This design was run with a modified .lib file in place of the original IHP SG13G2 PDK's. Gate delays, capacitances and power were changed (see the excerpt below), so these are not the results of the original IHP SG13G2. The PDK's .lef, .gds and wire RC files are unchanged.

## src/rtl/b2b_board_receiver_if.sv

```systemverilog
// b2b_board_receiver_if: SpyBuffer read side (fifo_*) and downstream handshake (out_*); master = receiver, slave = environment
interface b2b_board_receiver_if #(
  parameter int DATA_WIDTH = 65
);
  logic [DATA_WIDTH-1:0] fifo_data;
  logic                  fifo_empty;
  logic                  fifo_read_enable;
  logic [DATA_WIDTH-1:0] out_data;
  logic                  out_valid;
  logic                  out_ready;
  logic                  out_sop;
  logic                  out_eop;
  logic                  out_error;
  modport master (
    input  fifo_data, fifo_empty, out_ready,
    output fifo_read_enable, out_data, out_valid, out_sop, out_eop, out_error
  );
  modport slave (
    output fifo_data, fifo_empty, out_ready,
    input  fifo_read_enable, out_data, out_valid, out_sop, out_eop, out_error
  );
endinterface

```

## src/rtl/b2b_board_receiver.sv

```systemverilog
// b2b_board_receiver: frames SpyBuffer words into header/payload/footer events; ports clock, reset, bus (fifo read + out handshake), event_count, error_count
module b2b_board_receiver #(
  parameter int DATA_WIDTH = 65,
  parameter int CNT_WIDTH  = 16
) (
  input  logic                  clock,
  input  logic                  reset,
  b2b_board_receiver_if.master  bus,
  output logic [CNT_WIDTH-1:0]  event_count,
  output logic [CNT_WIDTH-1:0]  error_count
);
  typedef enum logic {WAIT_HDR, PAYLOAD} state_e;
  state_e                state_q, state_d;
  logic                  rd_q;
  logic [2:0]            cnt_q;
  logic [1:0]            wp_q, rp_q;
  logic [DATA_WIDTH+2:0] mem_q [4];
  logic [CNT_WIDTH-1:0]  wc_q, wc_d, ev_q, ev_d, er_q, er_d;
  logic                  meta, hdr, ftr, in_pay, fwd, drop, sop, eop, err, live, pop, unused_ok;
  always_comb begin
    meta      = bus.fifo_data[DATA_WIDTH-1];
    hdr       = rd_q && meta && bus.fifo_data[63:56] == 8'hAB;
    ftr       = rd_q && meta && bus.fifo_data[63:56] == 8'hCD;
    in_pay    = state_q == PAYLOAD;
    fwd       = hdr || (rd_q && in_pay);
    drop      = rd_q && !in_pay && !hdr;
    sop       = hdr;
    eop       = in_pay && ftr;
    err       = (hdr && in_pay) || (eop && (bus.fifo_data[15:0] != 16'(wc_q) || &wc_q));
    state_d   = hdr ? PAYLOAD : eop ? WAIT_HDR : state_q;
    wc_d      = hdr ? '0 : (rd_q && in_pay && !ftr && !(&wc_q)) ? wc_q + CNT_WIDTH'(1) : wc_q;
    ev_d      = ev_q + CNT_WIDTH'(eop);
    er_d      = er_q + CNT_WIDTH'(drop || err);
    live      = cnt_q != 3'd0 && !reset;
    pop       = live && bus.out_ready;
    unused_ok = ^bus.fifo_data;
  end
  assign bus.fifo_read_enable = !reset && !bus.fifo_empty && (cnt_q + 3'(rd_q)) < 3'd4;
  assign bus.out_valid = live;
  assign {bus.out_error, bus.out_eop, bus.out_sop, bus.out_data} = live ? mem_q[rp_q] : '0;
  assign event_count = reset ? '0 : ev_q;
  assign error_count = reset ? '0 : er_q;
  always_ff @(posedge clock) begin
    if (reset) begin
      state_q <= WAIT_HDR;
      rd_q    <= 1'b0;
      cnt_q   <= '0;
      wp_q    <= '0;
      rp_q    <= '0;
      wc_q    <= '0;
      ev_q    <= '0;
      er_q    <= '0;
    end else begin
      state_q <= state_d;
      rd_q    <= bus.fifo_read_enable;
      cnt_q   <= cnt_q + 3'(fwd) - 3'(pop);
      wp_q    <= wp_q + 2'(fwd);
      rp_q    <= rp_q + 2'(pop);
      wc_q    <= wc_d;
      ev_q    <= ev_d;
      er_q    <= er_d;
    end
    if (fwd) mem_q[wp_q] <= {err, eop, sop, bus.fifo_data};
  end
endmodule

```

## src/flat_wrapper.sv

```systemverilog
// flat-port wrapper written by rule: the top's interface ports become plain ports
module b2b_board_receiver_flat 
#(
  parameter int DATA_WIDTH = 65,
  parameter int CNT_WIDTH  = 16
)
  (clock, reset, event_count, error_count, bus_fifo_data, bus_fifo_empty, bus_out_ready, bus_fifo_read_enable, bus_out_data, bus_out_valid, bus_out_sop, bus_out_eop, bus_out_error);
  b2b_board_receiver_if #(.DATA_WIDTH(DATA_WIDTH)) bus_i ();
  input  logic clock;
  input  logic reset;
  output logic [CNT_WIDTH-1:0] event_count;
  output logic [CNT_WIDTH-1:0] error_count;
  input wire logic [$bits(bus_i.fifo_data)-1:0] bus_fifo_data;
  input wire logic [$bits(bus_i.fifo_empty)-1:0] bus_fifo_empty;
  input wire logic [$bits(bus_i.out_ready)-1:0] bus_out_ready;
  output wire logic [$bits(bus_i.fifo_read_enable)-1:0] bus_fifo_read_enable;
  output wire logic [$bits(bus_i.out_data)-1:0] bus_out_data;
  output wire logic [$bits(bus_i.out_valid)-1:0] bus_out_valid;
  output wire logic [$bits(bus_i.out_sop)-1:0] bus_out_sop;
  output wire logic [$bits(bus_i.out_eop)-1:0] bus_out_eop;
  output wire logic [$bits(bus_i.out_error)-1:0] bus_out_error;
  assign bus_i.fifo_data = bus_fifo_data;
  assign bus_i.fifo_empty = bus_fifo_empty;
  assign bus_i.out_ready = bus_out_ready;
  assign bus_fifo_read_enable = bus_i.fifo_read_enable;
  assign bus_out_data = bus_i.out_data;
  assign bus_out_valid = bus_i.out_valid;
  assign bus_out_sop = bus_i.out_sop;
  assign bus_out_eop = bus_i.out_eop;
  assign bus_out_error = bus_i.out_error;
  b2b_board_receiver #(.DATA_WIDTH(DATA_WIDTH), .CNT_WIDTH(CNT_WIDTH)) u_core (.clock(clock), .reset(reset), .bus(bus_i), .event_count(event_count), .error_count(error_count));
endmodule
```

## config.mk

```make
export PLATFORM = ihp-sg13g2
export DESIGN_NAME = b2b_board_receiver_flat
export DESIGN_NICKNAME = d
export VERILOG_FILES = /design/src/rtl/b2b_board_receiver_if.sv /design/src/rtl/b2b_board_receiver.sv /design/src/flat_wrapper.sv
export SDC_FILE = /design/constraint.sdc
export NUM_CORES = 1
export LEC_CHECK = 0
export BUFFER_PORTS_ARGS = -buffer_cell sg13g2_buf_2
export CAP_MARGIN = 40
export CORE_AREA = 18 18 188 360
export CTS_BUF_LIST = sg13g2_buf_4
export CTS_CLUSTER_DIAMETER = 150
export DETAILED_ROUTE_END_ITERATION = 10
export DIE_AREA = 0 0 206 378
export GPL_ROUTABILITY_DRIVEN = 0
export GPL_TIMING_DRIVEN = 1
export LIB_FILES = /design/modified/sg13g2_stdcell_typ_1p20V_25C.lib
export PLACE_DENSITY_LB_ADDON = 0.05
export SLEW_MARGIN = 10
export SYNTH_ARGS = -nofsm -noshare
export SYNTH_HDL_FRONTEND = slang
export SYNTH_SLANG_ARGS = --single-unit
export TNS_END_PERCENT = 1
```

## constraint.sdc

```tcl
create_clock -name clock -period 3.81 [get_ports clock]
set_input_delay 0.1905 -clock clock [delete_from_list [all_inputs] [get_ports clock]]
set_output_delay 0.1905 -clock clock [all_outputs]
set_load 0.02 [all_outputs]
```

## ihp-sg13g2_excerpts/config.mk

```make
# From ihp-sg13g2/config.mk (excerpt)
# The design's config.mk overrides what is set with ?=.
export DONT_USE_CELLS += \
sg13g2_lgcp_1 \
sg13g2_sighold \
sg13g2_slgcp_1 \
sg13g2_dfrbp_2
export IO_PLACER_V ?= Metal2
export IO_PLACER_H ?= Metal3
export CORE_MARGIN ?= 17.5
export PLACE_DENSITY ?= 0.65
export MIN_ROUTING_LAYER    ?= Metal2
export MAX_ROUTING_LAYER    ?= Metal5
```

## ihp-sg13g2_excerpts/tech.lef

```lef
# From ihp-sg13g2/lef/sg13g2_tech.lef (excerpt)
LAYER Metal1
  TYPE ROUTING ;
  DIRECTION HORIZONTAL ;
  PITCH 0.42 ;
  WIDTH 0.16 ;
END Metal1
LAYER Metal2
  TYPE ROUTING ;
  DIRECTION VERTICAL ;
  PITCH 0.48 ;
  WIDTH 0.20 ;
END Metal2
LAYER Metal3
  TYPE ROUTING ;
  DIRECTION HORIZONTAL ;
  PITCH 0.42 ;
  WIDTH 0.20 ;
END Metal3
LAYER Metal4
  TYPE ROUTING ;
  DIRECTION VERTICAL ;
  PITCH 0.48 ;
  WIDTH 0.20 ;
END Metal4
LAYER Metal5
  TYPE ROUTING ;
  DIRECTION HORIZONTAL ;
  PITCH 0.42 ;
  WIDTH 0.20 ;
END Metal5
# From ihp-sg13g2/lef/sg13g2_stdcell.lef (excerpt)
SITE CoreSite
  CLASS CORE ;
  SIZE 0.48 BY 3.78 ;
END CoreSite
```

## ihp-sg13g2_excerpts/setRC.tcl

```tcl
# From ihp-sg13g2/setRC.tcl (excerpt)
# kohm/um and pF/um, for estimates until the routed wires are extracted.
set_layer_rc -layer Metal2 -resistance 2.53519E-03 -capacitance 1.69121E-04
set_layer_rc -layer Metal3 -resistance 1.54329E-03 -capacitance 1.82832E-04
set_layer_rc -layer Metal4 -resistance 6.31424E-04 -capacitance 1.66454E-04
set_layer_rc -layer Metal5 -resistance 6.84051E-04 -capacitance 8.57431E-05
set_wire_rc -signal -resistance 2.07259E-03 -capacitance 1.73072E-04
set_wire_rc -clock -resistance 2.48603E-03 -capacitance 1.44812E-04
```

## ihp-sg13g2_excerpts/modified/cells.lib

```liberty
/* modified .lib: these are not the original PDK's values */
/* Excerpt of the modified library that the flow read. Cells: for some kinds of gate, the type with
   the most total area after synthesis of run 1. It also covers part of the worst setup path after
   synthesis of run 1. Delay tables are given for some arcs of that path, cut to the rows and
   columns near its slews and loads. Of an arc's conditions, only those that set its delay on the
   path are kept. The other tables are samples, cut to their first index points. Everything else is
   left out. */
/* /design/modified/sg13g2_stdcell_typ_1p20V_25C.lib (modified) */
library (sg13g2_stdcell_typ_1p20V_25C) {
  delay_model : table_lookup;
  capacitive_load_unit (1,pf);
  leakage_power_unit : "1pW";
  time_unit : "1ns";
  voltage_unit : "1V";
  nom_voltage : 1.2;
  power_lut_template (POWER_7x7ds1) {
    variable_1 : input_transition_time;
    variable_2 : total_output_net_capacitance;
  }
  lu_table_template (TIMING_DELAY_7x7ds1) {
    variable_1 : input_net_transition;
    variable_2 : total_output_net_capacitance;
  }
  power_lut_template (passive_POWER_7x1ds1) {
    variable_1 : input_transition_time;
  }
  cell (sg13g2_a21oi_1) {
    area : 9.072;
    cell_leakage_power : 226.664;
    pin (Y) {
      direction : "output";
      function : "!((A1*A2)+B1)";
      timing () {
        related_pin : "A1";
        timing_sense : negative_unate;
        timing_type : combinational;
        cell_rise (TIMING_DELAY_7x7ds1) {
          index_1 ("0.0186, 0.0966");
          index_2 ("0.001, 0.0234, 0.039");
          values ( \
            "0.050663, 0.192999, 0.290235", \
            "0.0784596, 0.228055, 0.325749" \
          );
        }
      }
    }
    pin (A1) {
      direction : "input";
      capacitance : 0.00265225;
    }
    pin (A2) {
      direction : "input";
      capacitance : 0.00268355;
    }
    pin (B1) {
      direction : "input";
      capacitance : 0.0025329;
    }
  }
  cell (sg13g2_and2_1) {
    area : 9.072;
    cell_leakage_power : 147.243;
    pin (X) {
      direction : "output";
      function : "(A*B)";
      timing () {
        related_pin : "A";
        timing_sense : positive_unate;
        timing_type : combinational;
        cell_rise (TIMING_DELAY_7x7ds1) {
          index_1 ("0.0186, 0.0966");
          index_2 ("0.001, 0.0234, 0.039");
          values ( \
            "0.116684, 0.237744, 0.314662", \
            "0.173337, 0.296111, 0.372895" \
          );
        }
      }
      internal_power () {
        related_pin : "B";
        rise_power (POWER_7x7ds1) {
          index_1 ("0.0186, 0.0966, 0.174");
          index_2 ("0.001, 0.0234, 0.039");
          values ( \
            "0.0109659, 0.0115307, 0.011534", \
            "0.0106199, 0.0111255, 0.0112607", \
            "0.0105569, 0.0109783, 0.0110271" \
          );
        }
      }
    }
    pin (A) {
      direction : "input";
      capacitance : 0.00310192;
    }
    pin (B) {
      direction : "input";
      capacitance : 0.00309407;
    }
  }
  cell (sg13g2_buf_8) {
    area : 23.5872;
    cell_leakage_power : 1226.06;
    pin (X) {
      direction : "output";
      function : "A";
      timing () {
        related_pin : "A";
        timing_sense : positive_unate;
        timing_type : combinational;
        cell_rise (TIMING_DELAY_7x7ds1) {
          index_1 ("0.0186, 0.0966, 0.174");
          index_2 ("0.001, 0.1872");
          values ( \
            "0.0815708, 0.187918", \
            "0.136771, 0.244835", \
            "0.172683, 0.283614" \
          );
        }
      }
    }
    pin (A) {
      direction : "input";
      capacitance : 0.0106216;
    }
  }
  cell (sg13g2_dfrbpq_1) {
    area : 48.9888;
    cell_leakage_power : 847.457;
    pin (Q) {
      direction : "output";
      function : "IQ";
      timing () {
        related_pin : "CLK";
        timing_sense : non_unate;
        timing_type : rising_edge;
        cell_rise (TIMING_DELAY_7x7ds1) {
          index_1 ("0.0186, 0.0966");
          index_2 ("0.001, 0.0234");
          values ( \
            "0.181322, 0.257005", \
            "0.224904, 0.301254" \
          );
        }
      }
    }
    pin (CLK) {
      direction : "input";
      capacitance : 0.0026035;
      internal_power () {
        rise_power (passive_POWER_7x1ds1) {
          index_1 ("0.0186, 0.0966");
          values ( \
            "0.00938978, 0.00906142" \
          );
        }
      }
    }
    pin (D) {
      direction : "input";
      capacitance : 0.00133444;
    }
    pin (RESET_B) {
      direction : "input";
      capacitance : 0.00478146;
    }
    ff (IQ,IQN) {
      clear : "RESET_B'";
      clocked_on : "CLK";
      next_state : "D";
    }
  }
  cell (sg13g2_inv_1) {
    area : 5.4432;
    cell_leakage_power : 89.4645;
    pin (Y) {
      direction : "output";
      function : "!(A)";
    }
    pin (A) {
      direction : "input";
      capacitance : 0.00283878;
    }
  }
  cell (sg13g2_inv_4) {
    area : 10.8864;
    pin (Y) {
      direction : "output";
      function : "!(A)";
      timing () {
        related_pin : "A";
        timing_sense : negative_unate;
        timing_type : combinational;
        cell_fall (TIMING_DELAY_7x7ds1) {
          index_1 ("0.0186, 0.0966");
          index_2 ("0.001, 0.0936, 0.156");
          values ( \
            "0.0286257, 0.126921, 0.18822", \
            "0.0562853, 0.207112, 0.273796" \
          );
        }
      }
    }
    pin (A) {
      direction : "input";
      capacitance : 0.0111089;
    }
  }
  cell (sg13g2_mux2_1) {
    area : 18.144;
    cell_leakage_power : 468.044;
    pin (X) {
      direction : "output";
      function : "(!S*A0)+(S*A1)";
      timing () {
        related_pin : "S";
        timing_sense : negative_unate;
        timing_type : combinational;
        when : "(A0 * !A1)";
        cell_fall (TIMING_DELAY_7x7ds1) {
          index_1 ("0.0186, 0.0966, 0.174");
          index_2 ("0.001, 0.0234");
          values ( \
            "0.256423, 0.378665", \
            "0.318185, 0.440294", \
            "0.357542, 0.479433" \
          );
        }
      }
      internal_power () {
        related_pin : "S";
        rise_power (POWER_7x7ds1) {
          index_1 ("0.0186, 0.0966, 0.174");
          index_2 ("0.001, 0.0234");
          values ( \
            "0.00726142, 0.0075659", \
            "0.00718834, 0.00747738", \
            "0.00716338, 0.00739578" \
          );
        }
      }
    }
    pin (A0) {
      direction : "input";
      capacitance : 0.00344788;
    }
    pin (A1) {
      direction : "input";
      capacitance : 0.00357692;
    }
    pin (S) {
      direction : "input";
      capacitance : 0.00626238;
    }
  }
  cell (sg13g2_nand2_1) {
    area : 7.2576;
    cell_leakage_power : 86.1203;
    pin (Y) {
      direction : "output";
      function : "!(A*B)";
    }
    pin (A) {
      direction : "input";
      capacitance : 0.00349198;
    }
    pin (B) {
      direction : "input";
      capacitance : 0.00360353;
    }
  }
  cell (sg13g2_nand2b_1) {
    area : 9.072;
    pin (Y) {
      direction : "output";
      function : "!(!A_N*B)";
      timing () {
        related_pin : "A_N";
        timing_sense : positive_unate;
        timing_type : combinational;
        cell_rise (TIMING_DELAY_7x7ds1) {
          index_1 ("0.174, 0.3294");
          index_2 ("0.001, 0.0234");
          values ( \
            "0.111799, 0.181779", \
            "0.142919, 0.215251" \
          );
        }
      }
    }
    pin (A_N) {
      direction : "input";
      capacitance : 0.00271304;
    }
    pin (B) {
      direction : "input";
      capacitance : 0.0036607;
    }
  }
  cell (sg13g2_nor2_1) {
    area : 7.2576;
    cell_leakage_power : 131.019;
    pin (Y) {
      direction : "output";
      function : "!(A+B)";
    }
    pin (A) {
      direction : "input";
      capacitance : 0.00340556;
    }
    pin (B) {
      direction : "input";
      capacitance : 0.00326935;
    }
  }
  cell (sg13g2_nor4_2) {
    area : 21.7728;
    pin (Y) {
      direction : "output";
      function : "!(A+B+C+D)";
      timing () {
        related_pin : "B";
        timing_sense : negative_unate;
        timing_type : combinational;
        cell_rise (TIMING_DELAY_7x7ds1) {
          index_1 ("0.174, 0.3294");
          index_2 ("0.001, 0.0468, 0.078");
          values ( \
            "0.176458, 0.510679, 0.731155", \
            "0.203532, 0.558594, 0.780257" \
          );
        }
      }
    }
    pin (A) {
      direction : "input";
      capacitance : 0.00644995;
    }
    pin (B) {
      direction : "input";
      capacitance : 0.00640322;
    }
    pin (C) {
      direction : "input";
      capacitance : 0.00635271;
    }
    pin (D) {
      direction : "input";
      capacitance : 0.00619805;
    }
  }
  cell (sg13g2_o21ai_1) {
    area : 9.072;
    cell_leakage_power : 197.558;
    pin (Y) {
      direction : "output";
      function : "!((A1+A2)*B1)";
      timing () {
        related_pin : "A1";
        timing_sense : negative_unate;
        timing_type : combinational;
        cell_rise (TIMING_DELAY_7x7ds1) {
          index_1 ("0.0186, 0.0966, 0.174");
          index_2 ("0.001, 0.0234");
          values ( \
            "0.0728572, 0.243753", \
            "0.10393, 0.279075", \
            "0.124134, 0.309304" \
          );
        }
      }
    }
    pin (A1) {
      direction : "input";
      capacitance : 0.00310183;
    }
    pin (A2) {
      direction : "input";
      capacitance : 0.00307335;
    }
    pin (B1) {
      direction : "input";
      capacitance : 0.00295286;
    }
  }
  cell (sg13g2_or3_1) {
    area : 12.7008;
    cell_leakage_power : 178.008;
    pin (X) {
      direction : "output";
      function : "(A+B+C)";
      timing () {
        related_pin : "A";
        timing_sense : positive_unate;
        timing_type : combinational;
        cell_rise (TIMING_DELAY_7x7ds1) {
          index_1 ("0.0186, 0.0966");
          index_2 ("0.001, 0.0234");
          values ( \
            "0.0684298, 0.140129", \
            "0.111769, 0.183886" \
          );
        }
      }
    }
    pin (A) {
      direction : "input";
      capacitance : 0.00225698;
    }
    pin (B) {
      direction : "input";
      capacitance : 0.00219904;
    }
    pin (C) {
      direction : "input";
      capacitance : 0.00209068;
    }
  }
  cell (sg13g2_tiehi) {
    area : 7.2576;
    cell_leakage_power : 86.5185;
    pin (L_HI) {
      direction : "output";
      function : "1";
    }
  }
  cell (sg13g2_xnor2_1) {
    area : 14.5152;
    cell_leakage_power : 350.581;
    pin (Y) {
      direction : "output";
      function : "!(A^B)";
      timing () {
        related_pin : "A";
        timing_sense : non_unate;
        timing_type : combinational;
        cell_rise (TIMING_DELAY_7x7ds1) {
          index_1 ("0.0186, 0.0966");
          index_2 ("0.001, 0.0234, 0.039");
          values ( \
            "0.0598357, 0.205057, 0.303982", \
            "0.0901316, 0.240441, 0.339767" \
          );
        }
      }
    }
    pin (A) {
      direction : "input";
      capacitance : 0.00674615;
    }
    pin (B) {
      direction : "input";
      capacitance : 0.00610597;
    }
  }
}
```

# results with the modified .lib
### Word level (Yosys, flattened, before mapping)

Memory sizes are Yosys's and may differ from the RTL's. A register that Yosys moved wholly into a read port is not among the register bits.
Cells that the tools add are included.

| word-level totals | value |
|---|---|
| bits in registers | 57 |
| bits in writable memories | 272 |
| input port bits | 69 |
| output and inout port bits | 102 |
| logic and storage cells | 58 |
| memories | 1 |

Memories:

| memory | words | width | rd ports | clocked after memory_dff | wr ports | RTL line | text |
|---|---|---|---|---|---|---|---|
| u_core.mem_q | 4 | 68 | 1 | 1 | 1 | b2b_board_receiver.sv:17 | `logic [DATA_WIDTH+2:0] mem_q [4];` |

| operators by class | value |
|---|---|
| add/sub/neg operators | 8 |
| order comparisons | 1 |
| equality and inequality tests | 3 |
| multiplexer cells | 8 |
| reduce and logical (&&, ||, !) cells | 29 |

Operators by type and width:

| cell | count |
|---|---|
| 68-bit two-way mux | 1 |
| 16-bit by 1-bit adder with 16-bit output | 2 |
| 16-bit two-way mux | 2 |
| 16-bit by 1-bit adder with 16-bit output (second input constant) | 1 |
| 8-bit equality test (second input constant) | 2 |
| 16-bit != test | 1 |
| 16-bit AND reduction | 1 |
| 1-bit logical AND | 15 |
| 3-bit by 1-bit adder with 3-bit output | 2 |
| 1-bit logical NOT | 6 |
| 2-bit by 1-bit adder with 2-bit output | 2 |
| 1-bit logical OR | 4 |
| 1-bit two-way mux | 4 |
| 3-bit < comparator (second input constant) | 1 |
| 3-bit nonzero test | 1 |
| 3-bit by 1-bit subtractor with 3-bit output | 1 |
| 2-bit two-way mux | 1 |
| 2-bit nonzero test | 1 |
| 2-bit OR reduction | 1 |

### Logic depth before layout (Yosys ltp)

Gate-level depths: netlist of run 1.

| logic depth | value |
|---|---|
| depth after elaboration | 7 |
| mapped depth | 10 |
| depth with buffers taken out | 7 |

### Least setup slack after synthesis of run 1

OpenSTA, ideal clock, no wires.

| path | value |
|---|---|
| path type | register -> register |
| from | register u_core.rd_q |
| to | memory u_core.mem_q[0][39] in the netlist's numbering |
| library setup time | 0.152 ns |
| arrival time | 2.011 ns |
| required time | 3.658 ns |
| setup slack | 1.647 ns |
| stages on the path, launching flop included | 11 |
| period minus slack after synthesis | 2.163 ns |
| cell sequence | dfrbpq_1 -> nand4_1 -> nor4_2 -> nand2b_1 -> buf_8 -> inv_4 -> nor3_2 -> buf_8 -> buf_16 -> buf_16 -> mux2_1 |

| on the way | value |
|---|---|
| cells in the longest elaborated chain, start to end | 5 |
| elaborated cells on any way between the ends | 6 |

Ends and longest elaborated chain:

| element | RTL line | text |
|---|---|---|
| start: declaration | b2b_board_receiver.sv:14 | `logic rd_q;` |
| start signal: assignment | b2b_board_receiver.sv:55 | `rd_q <= bus.fifo_read_enable;` |
| 1-bit logical AND (2 in series) | b2b_board_receiver.sv:22 | `hdr = rd_q && meta && bus.fifo_data[63:56] == 8'hAB;` |
| 1-bit logical OR (*) | b2b_board_receiver.sv:25 | `fwd = hdr \|\| (rd_q && in_pay);` |
| 1-bit two-way mux (*) | b2b_board_receiver.sv:63 | `if (fwd) mem_q[wp_q] <= {err, eop, sop, bus.fifo_data};` |
| 1-bit two-way mux (not written as such) (*) | b2b_board_receiver.sv:63 |  |
| end: declaration | b2b_board_receiver.sv:17 |  |

Every way passes the cells marked *; elsewhere a longest branch is shown, timed or not.

### Use of the excerpt's cells after synthesis of run 1

Instances and area:

| cell | count | area (um2) |
|---|---|---|
| dfrbpq_1 | 329 | 16117.3 |
| mux2_1 | 275 | 4989.6 |
| and2_1 | 78 | 707.6 |
| xnor2_1 | 32 | 464.5 |
| nor2_1 | 62 | 450.0 |
| buf_8 | 12 | 283.0 |
| nand2_1 | 27 | 196.0 |
| o21ai_1 | 14 | 127.0 |
| a21oi_1 | 10 | 90.7 |
| or3_1 | 6 | 76.2 |
| nor4_2 | 3 | 65.3 |
| inv_1 | 10 | 54.4 |
| nand2b_1 | 6 | 54.4 |
| inv_4 | 1 | 10.9 |
| tiehi | 1 | 7.3 |
| other types (20) | 248 | 4708.4 |
| total | 1114 | 28402.6 |

### Cell delays on the worst setup path before layout of run 1

OpenSTA, ideal clock, no wires.

| launch | value |
|---|---|
| path type | register -> register |
| launch clock arrival | 0.0000 ns |

Arc by arc:

| cell | arc | transitions | slew at the input (ns) | load (pF) | cell delay (ns) |
|---|---|---|---|---|---|
| dfrbpq_1 | CLK -> Q | rise -> rise | 0.0000 | 0.0149 | 0.2177 |
| nand4_1 | C -> Y | rise -> fall | 0.0817 | 0.0160 | 0.2328 |
| nor4_2 | B -> Y | fall -> rise | 0.2193 | 0.0220 | 0.3403 |
| nand2b_1 | A_N -> Y | rise -> rise | 0.2996 | 0.0108 | 0.1684 |
| buf_8 | A -> X | rise -> rise | 0.0740 | 0.0406 | 0.1436 |
| inv_4 | A -> Y | rise -> fall | 0.0523 | 0.0095 | 0.0517 |
| nor3_2 | C -> Y | fall -> rise | 0.0339 | 0.0108 | 0.1136 |
| buf_8 | A -> X | rise -> rise | 0.1310 | 0.0647 | 0.1901 |
| buf_16 | A -> X | rise -> rise | 0.0720 | 0.0936 | 0.1464 |
| buf_16 | A -> X | rise -> rise | 0.0570 | 0.0632 | 0.1269 |
| mux2_1 | S -> X | rise -> fall | 0.0455 | 0.0013 | 0.2796 |

| end of the path | value |
|---|---|
| arrival time | 2.0112 ns |
| required time | 3.6580 ns |
| setup slack | 1.6468 ns |

# results with the modified .lib
==> results list, run 1 <==
- The initial utilization of the core area, before any placement, comes to 0.493.
- Summed over all layers, the global routing overflow is 0.
- Standard-cell row count: 90
- Wire length of the first global-routing pass: ~76 mm
- Leakage power figure: approximately 2600 nW
- Deepest level of the CTS H-tree: 3
* Total Negative Setup Slacks: 0 ns
- After routing the design area is roughly 34,000 um^2.
- Clock latency on the worst-skew pair: approximately 0.73 ns
- Seq/Total Area, Yosys: 0.567
- Die area: around 78,000 um^2
- The repair_antennas step left the layout with diodes totalling 0.
* WL final: just under 50 mm
- STA classifies the critical path endpoint as a primary output.
- Number of register bits inferred by synthesis: about 330
- Flop2flop setup slack: between 0.8 and 0.9 ns
* Detailed Route Iter0 Violations: 264
- The tool flagged a number of max-cap violations equal to 0.
- After clock tree synthesis, the clock-pin slew on the worst setup and hold paths is roughly 0.08 ns.
- Internal power comes to 0.00452 W.
- Hold/Removal Path Class: in2reg
- Max transition margin: 0.704
- The startpoint identified for the worst register-to-register timing path is u_core.rd_q.
- Most area-hungry cell type in the Yosys netlist: dfrbpq_1
- The total area inside the core boundary comes to 57,600 um^2.
- Vias in the first global route: roughly 11,000
- CTS tree: built
- Maximum clock skew at final layout: ~0.043 ns
* Clock power share: 0.235
- Sequential fraction of design power: 0.729
- From synthesis to final layout, the design area changed by 19.5%.
* Well-tap cell count: 0
- ANT nets after route: 0
- Power comes to 0.00541 W.
- The mapped netlist covers 28,400 um^2.
- Crit start category: flop
- Clock tree synthesis selected as its root buffer the cell buf_4.
* Average wire per standard cell: 28.0 um
- Distinct cell type count after synthesis: 35
* Period Utilization, post-route: 0.873
- The worst setup path is of the reg2out kind.
- Hold violation count in the final report: 0
* Maximum fanout along the worst path: 7
- Worst endpoint required time: between 3 and 4 ns
* Fraction of power spent switching nets: 0.164
- The smallest clock period supported by the final layout is computed as 3.33 ns.
* Vertical die dimension: between 300 and 400 um
- Count of buffers inserted at the top-level ports: 170
- In the final routing, the length of wire on Metal2 measures between 20 and 30 mm.
- Nets: about 1,800
* Final Max Tran Viols: 0
- RSZ-0062 raised after global routing: no
- Worst-case vdd ir drop: between 0.0015 and 0.002 V
- Number of remaining DRC errors: 0
- Top achievable clock speed: approximately 300 MHz
- Worst hold path startpoint: bus_fifo_empty
- Metal3 routed WL: 22.3 mm
- The max-fanout violation count was 0.
- Placed cell count: about 1,600
- Pwr dens: approximately 160 nW/um^2
* Number of cells on the worst hold path: 3
- Transition at the pin with the smallest max-transition slack: approximately 0.74 ns
- Largest net degree at the start of global routing: 9
- Final setup violation count: 0
- In the global route stage, overall resource usage came out at 0.0850.
- Logic depth of the worst register-to-register path: 8
- Antenna violations before repair: 0
* Metal4 wire length: about 460 um
* Number of sinks driven by the clock tree: 329
- The worst register-to-register path ends at u_core.mem_q[0][31].
- The clock passes through at most 3 buffers.
- Dominant cells by area after synthesis: dfrbpq_1, mux2_1, mux4_1
- By instance count, the leading cell after synthesis is dfrbpq_1.
- In the synthesized netlist the dominant register cell turns out to be dfrbpq_1.
- For this run, the detailed router's first-pass iteration total came to 4.
* Detailed-placement wirelength estimate: approximately 38 mm
- Avg Vias per Cell: 5.42
* Number of I/O pins: ~170
- In this run the power spent charging and discharging nets is 0.000888 W.
- Cell area after placement: about 32,000 um^2
- Of the cells placed in the final design, the portion with a size suffix greater than 1 is 0.149.
- Horizontal die dimension: ~210 um
- For this run, the number of Yosys warnings is 1.
- Combinational cell fraction of total power: 0.036
- Clock tree synthesis inserted a total of a little over 50 buffers.
- Status: complete, no violations
- Via count of the routed design: ~9,500
- The finished layout holds 1,755 standard cells, fillers aside.
- For hold timing, the worst endpoint is u_core.rd_q.
- A synthesized cell averages approximately 25 um^2.
- Of the post-synthesis cell area, the dominant cell type holds 0.567.
- Critical path arrival: 3.14 ns
- Ranked by instance count, the synthesized netlist is headed by dfrbpq_1, mux2_1, and2_1.
- Synthesis produced about 1,100 cells.
-- routing by layer --
| metal | vias to the layer above | GRT usage | share of wire |
|---|---|---|---|
| Metal4 | 4 | 0.000787 | 0.0094 |
| Metal5 | - | 0 | 0.00085 |
| Metal3 | 72 | 0.138 | 0.45 |
| Metal2 | 4219 | 0.208 | 0.54 |
| Metal1 | 5220 | - | - |
-- logic make-up after synthesis --
group / synth area share
compound gates: 0.00869
xor+xnor: 0.0291
buf+inv: 0.0413
flops: 0.567
mux: 0.267
other cells: 0.000256
simple gates: 0.0863
-- registers in the layout (all words and copies together) (netlist names) --
name,count
u_core.rd_q,1
u_core.in_pay,1
u_core.ev_q,16
u_core.wp_q,2
u_core.mem_q,272
u_core.rp_q,2
u_core.er_q,16
u_core.cnt_q,3
u_core.wc_q,16
-- per-stage QoR --
step,util,setup slack [ns],hold slack (ns)
after global placement,0.555,0.891,0.316
final,0.589,0.483,0.203
after detailed placement,0.555,0.783,0.320
after floorplan,-,1.65,0.259
after global routing,0.589,0.260,0.132
after CTS,0.589,0.409,0.164
-- area by class of cell --
type                    count  area [um^2]
clock buffers              57          827
clock inverters             2         16.3
fillers                  2899        23700
inverters                  11         65.3
multi-input cells         696        11100
flip-flops and latches    329        16100
tie cells                 329         2390
repair buffers            331         3410
-- power by group through the flow --
stage	Clock (W)	Sequential, W	Combinational (W)
floorplan	0	0.00403	0.0000886
global placement	0	0.00403	0.000149
detailed placement	0	0.00403	0.000152
CTS	0.00130	0.00394	0.000193
global route	0.00143	0.00394	0.000219
finish	0.00127	0.00395	0.000197
-- how the worst max path moves through the flow --
| stage | from | endpoint | slack (ns) | depth (start not counted) |
|---|---|---|---|---|
| floorplan | u_core.rd_q | u_core.mem_q[0][39] | 1.65 | 10 |
| global route | u_core.rp_q[0] | bus_out_data[22] | 0.26 | 5 |
| finish | u_core.rp_q[0] | bus_out_data[21] | 0.48 | 5 |
| global placement | bus_fifo_data[64] | u_core.mem_q[0][30] | 0.89 | 9 |
| CTS | u_core.rp_q[0] | bus_out_data[21] | 0.41 | 5 |
| detailed placement | bus_fifo_data[56] | u_core.mem_q[0][31] | 0.78 | 9 |
-- placed cells by master, fill, tap and decap left out --
cell	netlist	final
a21oi_1	10	10
a21oi_2	1	1
a221oi_1	1	1
and2_1	78	78
and3_1	4	4
and4_1	1	1
buf_1	33	71
buf_2	12	186
buf_4	14	62
buf_8	12	1
dfrbpq_1	329	329
dlygate4sd3_1	0	68
inv_1	10	11
inv_4	1	2
mux2_1	275	275
mux4_1	68	68
nand2_1	27	27
nand2_2	1	1
nand2b_1	6	6
nand3_1	14	14
nand3b_1	2	2
nand4_1	15	15
nor2_1	62	62
nor2_2	1	1
nor2b_1	30	30
nor3_1	6	6
nor3_2	5	5
nor4_1	5	5
nor4_2	3	3
o21ai_1	14	14
or2_1	4	4
or3_1	6	6
tiehi	1	329
xnor2_1	32	32
xor2_1	25	25
-- repair_timing --
item	in CTS	in global routing
resized for setup	0	0
setup buffers	0	0
endpoints found under the hold margin	272	0
hold buffers	68	0
-- critical path: stages, from the launching register on --
cell      delay [ns]
dfrbpq_1        0.42
buf_4           0.35
buf_1           0.56
mux4_1          0.72
and2_1          0.21
buf_2           0.15
(Power assumes the default switching activity.)
==> run 2: changes to the inputs <==
--- a/config.mk
+++ b/config.mk
@@ -16,7 +16,8 @@
 export GPL_TIMING_DRIVEN = 1
 export LIB_FILES = /design/modified/sg13g2_stdcell_typ_1p20V_25C.lib
 export PLACE_DENSITY_LB_ADDON = 0.05
-export SLEW_MARGIN = 10
+export RECOVER_POWER = 50
+export SLEW_MARGIN = 20
 export SYNTH_ARGS = -nofsm -noshare
 export SYNTH_HDL_FRONTEND = slang
 export SYNTH_SLANG_ARGS = --single-unit
# results with the modified .lib
==> results list, run 2 (synthesis gave the netlist of run 1 again) <==
* Clock latency on the worst-skew pair: about 0.72 ns
* Sequential fraction of design power: 0.729
- Buffers placed on the I/O ports in this run total 170.
* Critical-path cell list: nand4_1 -> nor4_1 -> nand2b_1 -> nand3_1 -> buf_1 -> buf_1 -> buf_1 -> mux2_1
* Horizontal die dimension: between 200 and 250 um
- The number of antenna violations at the first check in global routing is 0.
* Buffer and inverter count on the worst path: 3
- In this run the post-CTS setup repair buffer count came out at 0.
* Max transition margin: 0.698
* Relative area change from synthesis to final layout: 18.8%
- Core area: 57,600 um^2
- Worst hold path startpoint: bus_fifo_empty
- Avg Vias per Cell: 5.41
- Number of max-fanout violations in the final report: 0
- Worst Hold Slack: about 0.21 ns
- Number of I/O pins: 171
- Between clock sinks in the finished design, the worst skew comes to 0.0388 ns.
* Leakage power figure: ~2600 nW
- The register with the most flip-flops in the final layout is u_core.mem_q.
- Of the available clock period, the critical path in the final layout requires 0.887.
* Largest net degree at the start of global routing: 9
* R2r endpoint: u_core.mem_q[3][5]
- In this run the power density over the cells is ~160 nW/um^2.
* Transition at the pin with the smallest max-transition slack: 0.757 ns
* Maximum fanout along the worst path: 8
- Num CTS Buffers: 51
- Setup repair after global routing left no endpoint under its margin.
- In this run the number of H-tree levels came out at 3.
- Total Negative Setup Slacks: 0 ns
- Crit start category: flop
- Leaving out fill and tap cells, the most frequent cells in the layout are dfrbpq_1, tiehi, mux2_1.
- The kind of cell with the highest combined delay along the critical path is simple AND/OR/NAND/NOR gates.
- CTS Root Cell: buf_4
- Power consumption: around 0.0054 W
- In the final design database the tool counted ~1,800 nets.
- Clock power share: 0.234
- The startpoint identified for the worst register-to-register timing path is u_core.rd_q.
- Tap insertion was completed with 0 tapcells.
* Cell type of the slowest stage on the worst timing path: nor4_1
- Category of the critical setup timing path: reg2reg
- The first global-routing pass estimated approximately 76 mm of wire.
* Internal power: about 0.0045 W
- Number of diodes added for antenna fixing: 0
- Number of fill cells in the layout: between 2,000 and 3,000
- Status: complete, no violations
- Proportion of layout cells with a drive suffix above 1: 0.118
* First drt pass iteration count: 4
- The via count of the first global-routing pass was approximately 11,000.
* WL final: 49.1 mm
- Period minus WS final: between 3 and 4 ns
- Via count of the routed design: roughly 9,500
- Top achievable clock speed: slightly below 300 MHz
- Fraction of power spent switching nets: 0.164
* Number of flip-flops under the largest register name: between 200 and 300
- Flop2flop setup slack: 0.43 ns
- Worst-case vdd ir drop: approximately 0.0017 V
- Detailed Route Iter0 Violations: ~300
* Hold worst-path end: u_core.rd_q
- Across the run, the number of max-cap violations was 0.
- Number of cells on the worst hold path: 3
- Critical path capture point type: flop
- The floorplan step defined a die boundary enclosing roughly 80,000 um^2.
- Once detail routing completed, the nets flagged for antenna violations numbered 0.
- Measured in cells, the most critical reg-to-reg path has a length of 8.
* Combinational cell fraction of total power: 0.036
- After clock tree synthesis, the clock-pin slew on the worst setup and hold paths is approximately 0.080 ns.
* Clock buffer depth: 3
* Average wire per standard cell: between 20 and 30 um
* Starting density of the core: 0.493
- Gr ovfl total: 0
- Critical path arrival: between 3 and 4 ns
- TritonCTS built the clock tree.
- Hold violation count in the final report: 0
- Overall track demand over capacity in global routing: 0.0850
- Final setup violation count: 0
- Counting every sink on the clock net gives 329.
- Crit path top cell by count: buf_1
* Number of remaining DRC errors: 0
- Final Max Tran Viols: 0
* Standard-cell row count: 90
* Worst endpoint required time: 4.35 ns
- Maximum single-stage delay on the critical path: 0.64 ns
- The floorplan step set the die height to 378 um.
- Hold/Removal Path Class: in2reg
* Net switching power: slightly below 0.0009 W
- Detailed-placement wirelength estimate: approximately 38 mm
run 2: cell count changes in the layout (fill, tap and decap cells not counted), moves of 4 or more:
cell / before / now
nor3_1: 6 / 10
buf_2: 186 / 146
nor3_2: 5 / 1
buf_1: 71 / 115
buf_4: 62 / 58
run 2: through the flow:
stage | cells | setup slack [ns] | utilization | cell area (um^2)
after global placement | 1628 | 0.891 | 0.555 | 32000
after global routing | 1755 | 0.202 | 0.585 | 33700
after detailed placement | 1628 | 0.783 | 0.555 | 32000
after CTS | 1755 | 0.409 | 0.589 | 33900
final | 1755 | 0.429 | 0.585 | 33700
after floorplan | 1442 | 1.65 | - | 30800
run 2: power by group through the flow:
stage	clock, W	sequential, W	combinational, W
finish	0.00127	0.00395	0.000196
global route	0.00143	0.00394	0.000219
CTS	0.00130	0.00394	0.000193
detailed placement	0	0.00403	0.000152
global placement	0	0.00403	0.000149
floorplan	0	0.00403	0.0000886
run 2: worst reg2reg max path: stages, from the launching register on:
cell,delay (ns)
dfrbpq_1,0.28
nand4_1,0.23
nor4_1,0.64
nand2b_1,0.31
nand3_1,0.18
buf_1,0.35
buf_1,0.42
buf_1,0.42
mux2_1,0.38
run 2: worst max-delay path by stage:
stage,start,to,slack (ns),cells past startpoint
floorplan,u_core.rd_q,u_core.mem_q[0][39],1.65,10
global placement,bus_fifo_data[64],u_core.mem_q[0][30],0.89,9
detailed placement,bus_fifo_data[56],u_core.mem_q[0][31],0.78,9
CTS,u_core.rp_q[0],bus_out_data[21],0.41,5
global route,u_core.rd_q,u_core.mem_q[0][31],0.20,8
finish,u_core.rd_q,u_core.mem_q[3][5],0.43,8
run 2: what timing repair did:
action                    4_1_cts  5_1_grt
resized for setup               0        0
hold buffers                   68        0
hold endpoints to repair      272        0
run 2: layer usage:
metal | GRT usage | vias up | routed length [um]
Metal5 | 0 | - | 0
Metal4 | 0.000787 | 0 | 424
Metal3 | 0.138 | 53 | 22400
Metal2 | 0.208 | 4217 | 26300
Metal1 | - | 5220 | -
run 2: final cells by class:
cell class	count	area [um^2]	share of cell area
Clock buffer	57	827	0.0245
Timing Repair Buffer	331	3310	0.0980
Tie cell	329	2390	0.0708
Inverter	11	59.9	0.00177
Clock inverter	2	16.3	0.000484
Multi-Input combinational cell	696	11000	0.327
Sequential cell	329	16100	0.478
==> run 3: changes to the inputs <==
--- a/config.mk
+++ b/config.mk
@@ -5,7 +5,7 @@
 export SDC_FILE = /design/constraint.sdc
 export NUM_CORES = 1
 export LEC_CHECK = 0
-export BUFFER_PORTS_ARGS = -buffer_cell sg13g2_buf_2
+export BUFFER_PORTS_ARGS = -buffer_cell sg13g2_buf_4
 export CAP_MARGIN = 40
 export CORE_AREA = 18 18 188 360
 export CTS_BUF_LIST = sg13g2_buf_4
@@ -15,6 +15,7 @@
 export GPL_ROUTABILITY_DRIVEN = 0
 export GPL_TIMING_DRIVEN = 1
 export LIB_FILES = /design/modified/sg13g2_stdcell_typ_1p20V_25C.lib
+export MAX_ROUTING_LAYER = Metal4
 export PLACE_DENSITY_LB_ADDON = 0.05
 export RECOVER_POWER = 50
 export SLEW_MARGIN = 20
# results with the modified .lib
==> results list, run 3 (synthesis gave the netlist of run 1 again) <==
- The run finished with clean final reports.
- The register with the most flip-flops in the layout has approximately 270 of them.
* Total Negative Setup Slacks: 0 ns
- Clock power share: 0.232
* Top achievable clock speed: ~300 MHz
- Nets: roughly 1,800
* Sequential fraction of design power: 0.729
- In the final layout, the share of cells above drive strength 1 is 0.120.
* Vias in the first global route: about 11,000
- Input and output buffers added on the ports amount to between 150 and 200.
- Multi-input combinational cell area: approximately 11,000 um^2
- Avg Vias per Cell: ~5.5
* Largest reg by FF count: u_core.mem_q
- Subtracting the final worst setup slack from the clock period gives ~3.4 ns.
* Net switching power: 0.000874 W
* Overall track demand over capacity in global routing: 0.117
- For the worst setup path, the data required time is between 4 and 5 ns.
* Average wire per standard cell: between 20 and 30 um
- Crit start category: flop
- After layout, the design draws a total of around 0.0054 W.
* Period Utilization, post-route: 0.896
- In the routed design, unresolved DRC markers number 0.
* Clock buffer depth: 3
- Internal power: roughly 0.0045 W
- Sequential cell area in the final layout: roughly 16,000 um^2
* Commonest non-fill, non-tap cells in the layout: dfrbpq_1, tiehi, mux2_1
- The detail route stage leaves a number of antenna-violating nets equal to 0.
- The worst setup path is of the reg2reg kind.
* Endpoint of the most critical setup path: u_core.mem_q[1][53]
- TritonCTS built the clock tree.
* Maximum fanout along the worst path: 8
- First drt pass iteration count: 4
- Critical path capture point type: flop
- In this run the standard cell core region covers roughly 58,000 um^2.
- In this run the horizontal extent of the chip is just over 200 um.
* Worst Hold Slack: 0.358 ns
* Largest net degree at the start of global routing: 9
- Relative area change from synthesis to final layout: 22.1%
* Starting density of the core: 0.493
- Maximum capacitance violations: 0
* Pwr dens: about 160 nW/um^2
- The floorplan has 90 rows.
- The H-tree was split into 3 levels.
* Number of sinks driven by the clock tree: between 300 and 400
* Clock latency on the worst-skew pair: 0.70 ns
- RSZ-0062 raised after global routing: no
* Combinational cell fraction of total power: 0.039
- Critical path arrival: 3.96 ns
* Well-tap cell count: 0
- The final count of hold timing violations came to 0.
- Counting the buffers created by CTS gives a little over 50.
* Hold/Removal Path Class: reg2reg
- The number of antenna diodes in the final layout is 0.
* Max transition margin: 0.727
* Reg-to-reg startpoint: u_core.rd_q
* Final Max Tran Viols: 0
- Maximum clock skew at final layout: around 0.035 ns
- Number of max-fanout violations in the final report: 0
* PostCTS Resize Cnt: 0
- Leakage power figure: 2550 nW
* WL final: 48.9 mm
- Via count of the routed design: 9,704
- Detailed-placement wirelength estimate: 37.8 mm
- Number of I/O pins: approximately 170
- Antenna violations before repair: 0
- Detailed Route Iter0 Violations: 332
- Hold_buf cts: 70
* Wire length of the first global-routing pass: ~77 mm
- IR analysis of the VDD net gives a maximum drop of 0.00206 V.
- The floorplan step defined a die boundary enclosing a little under 80,000 um^2.
- Counting cells, the worst reg-to-reg path comes to 8.
* Number of fill cells in the layout: approximately 2,800
- Transition at the pin with the smallest max-transition slack: roughly 0.7 ns
- Clock tree synthesis selected as its root buffer the cell buf_4.
* Final setup violation count: 0
- The setup check on the worst reg-to-reg path leaves a slack of ~0.40 ns.
- Fraction of power spent switching nets: 0.161
- The die is 378 um tall.
* Crit path from: u_core.rd_q
- Buffers added to address setup during post-CTS repair amount to 0.
- Gr ovfl total: 0
- Clock-pin slew was measured on the worst setup and hold paths at 0.09 ns.
- R2r endpoint: u_core.mem_q[1][53]
## run 3: changes by cell type in the layout (fill, tap and decap cells not counted)
cell,before,now
buf_1,115,129
buf_2,146,12
buf_4,58,198
buf_8,1,0
dlygate4sd3_1,68,70
nor2_1,63,62
nor2_2,0,1
## run 3: stage by stage
| step | utilization | worst slack, ns | cell area, um^2 | cells |
|---|---|---|---|---|
| after CTS | 0.608 | 0.402 | 35100 | 1776 |
| after floorplan | - | 1.65 | 30800 | 1442 |
| after detailed placement | 0.574 | 0.726 | 33100 | 1647 |
| after global placement | 0.574 | 0.837 | 33100 | 1647 |
| final | 0.602 | 0.396 | 34700 | 1776 |
| after global routing | 0.602 | 0.130 | 34700 | 1776 |
## run 3: power groups by stage
stage,Sequential (W),Clock [W],Combinational [W]
after floorplan,0.00403,0,0.0000886
after global placement,0.00403,0,0.000165
after detailed placement,0.00403,0,0.000167
after CTS,0.00394,0.00129,0.000211
after global routing,0.00394,0.00142,0.000237
final,0.00395,0.00125,0.000213
## run 3: critical path: stages, from the launching register on
cell	delay [ns]
dfrbpq_1	0.29
nand4_1	0.22
nor4_1	0.60
nand2b_1	0.30
nand2_1	0.19
nor2_2	0.30
buf_1	0.45
buf_1	0.47
mux2_1	0.44
## run 3: final cells by class
| cell class | count | share of cell area |
|---|---|---|
| Sequential cell | 329 | 0.465 |
| Multi-Input combinational cell | 696 | 0.318 |
| Timing Repair Buffer | 352 | 0.122 |
| Tie cell | 329 | 0.0689 |
| Clock buffer | 57 | 0.0239 |
| Inverter | 11 | 0.00173 |
| Clock inverter | 2 | 0.000471 |
## run 3: worst min path at each step
| stage | start | endpoint | cells past startpoint | slack [ns] |
|---|---|---|---|---|
| after floorplan | bus_fifo_empty | u_core.rd_q | 1 | 0.26 |
| after global placement | u_core.mem_q[3][65] | u_core.mem_q[3][65] | 2 | 0.32 |
| after detailed placement | u_core.mem_q[3][65] | u_core.mem_q[3][65] | 2 | 0.33 |
| after CTS | bus_fifo_data[46] | u_core.mem_q[2][46] | 3 | 0.35 |
| after global routing | bus_fifo_data[41] | u_core.mem_q[0][41] | 3 | 0.31 |
| final | u_core.mem_q[3][65] | u_core.mem_q[3][65] | 2 | 0.36 |
## run 3: routing by layer
layer	vias up	wire length [um]	share of wire	track usage
Metal1	5287	-	-	-
Metal2	4371	25900	0.53	0.204
Metal3	46	22700	0.47	0.141
Metal4	0	275	0.0056	0.0000562
Metal5	-	0	0	-
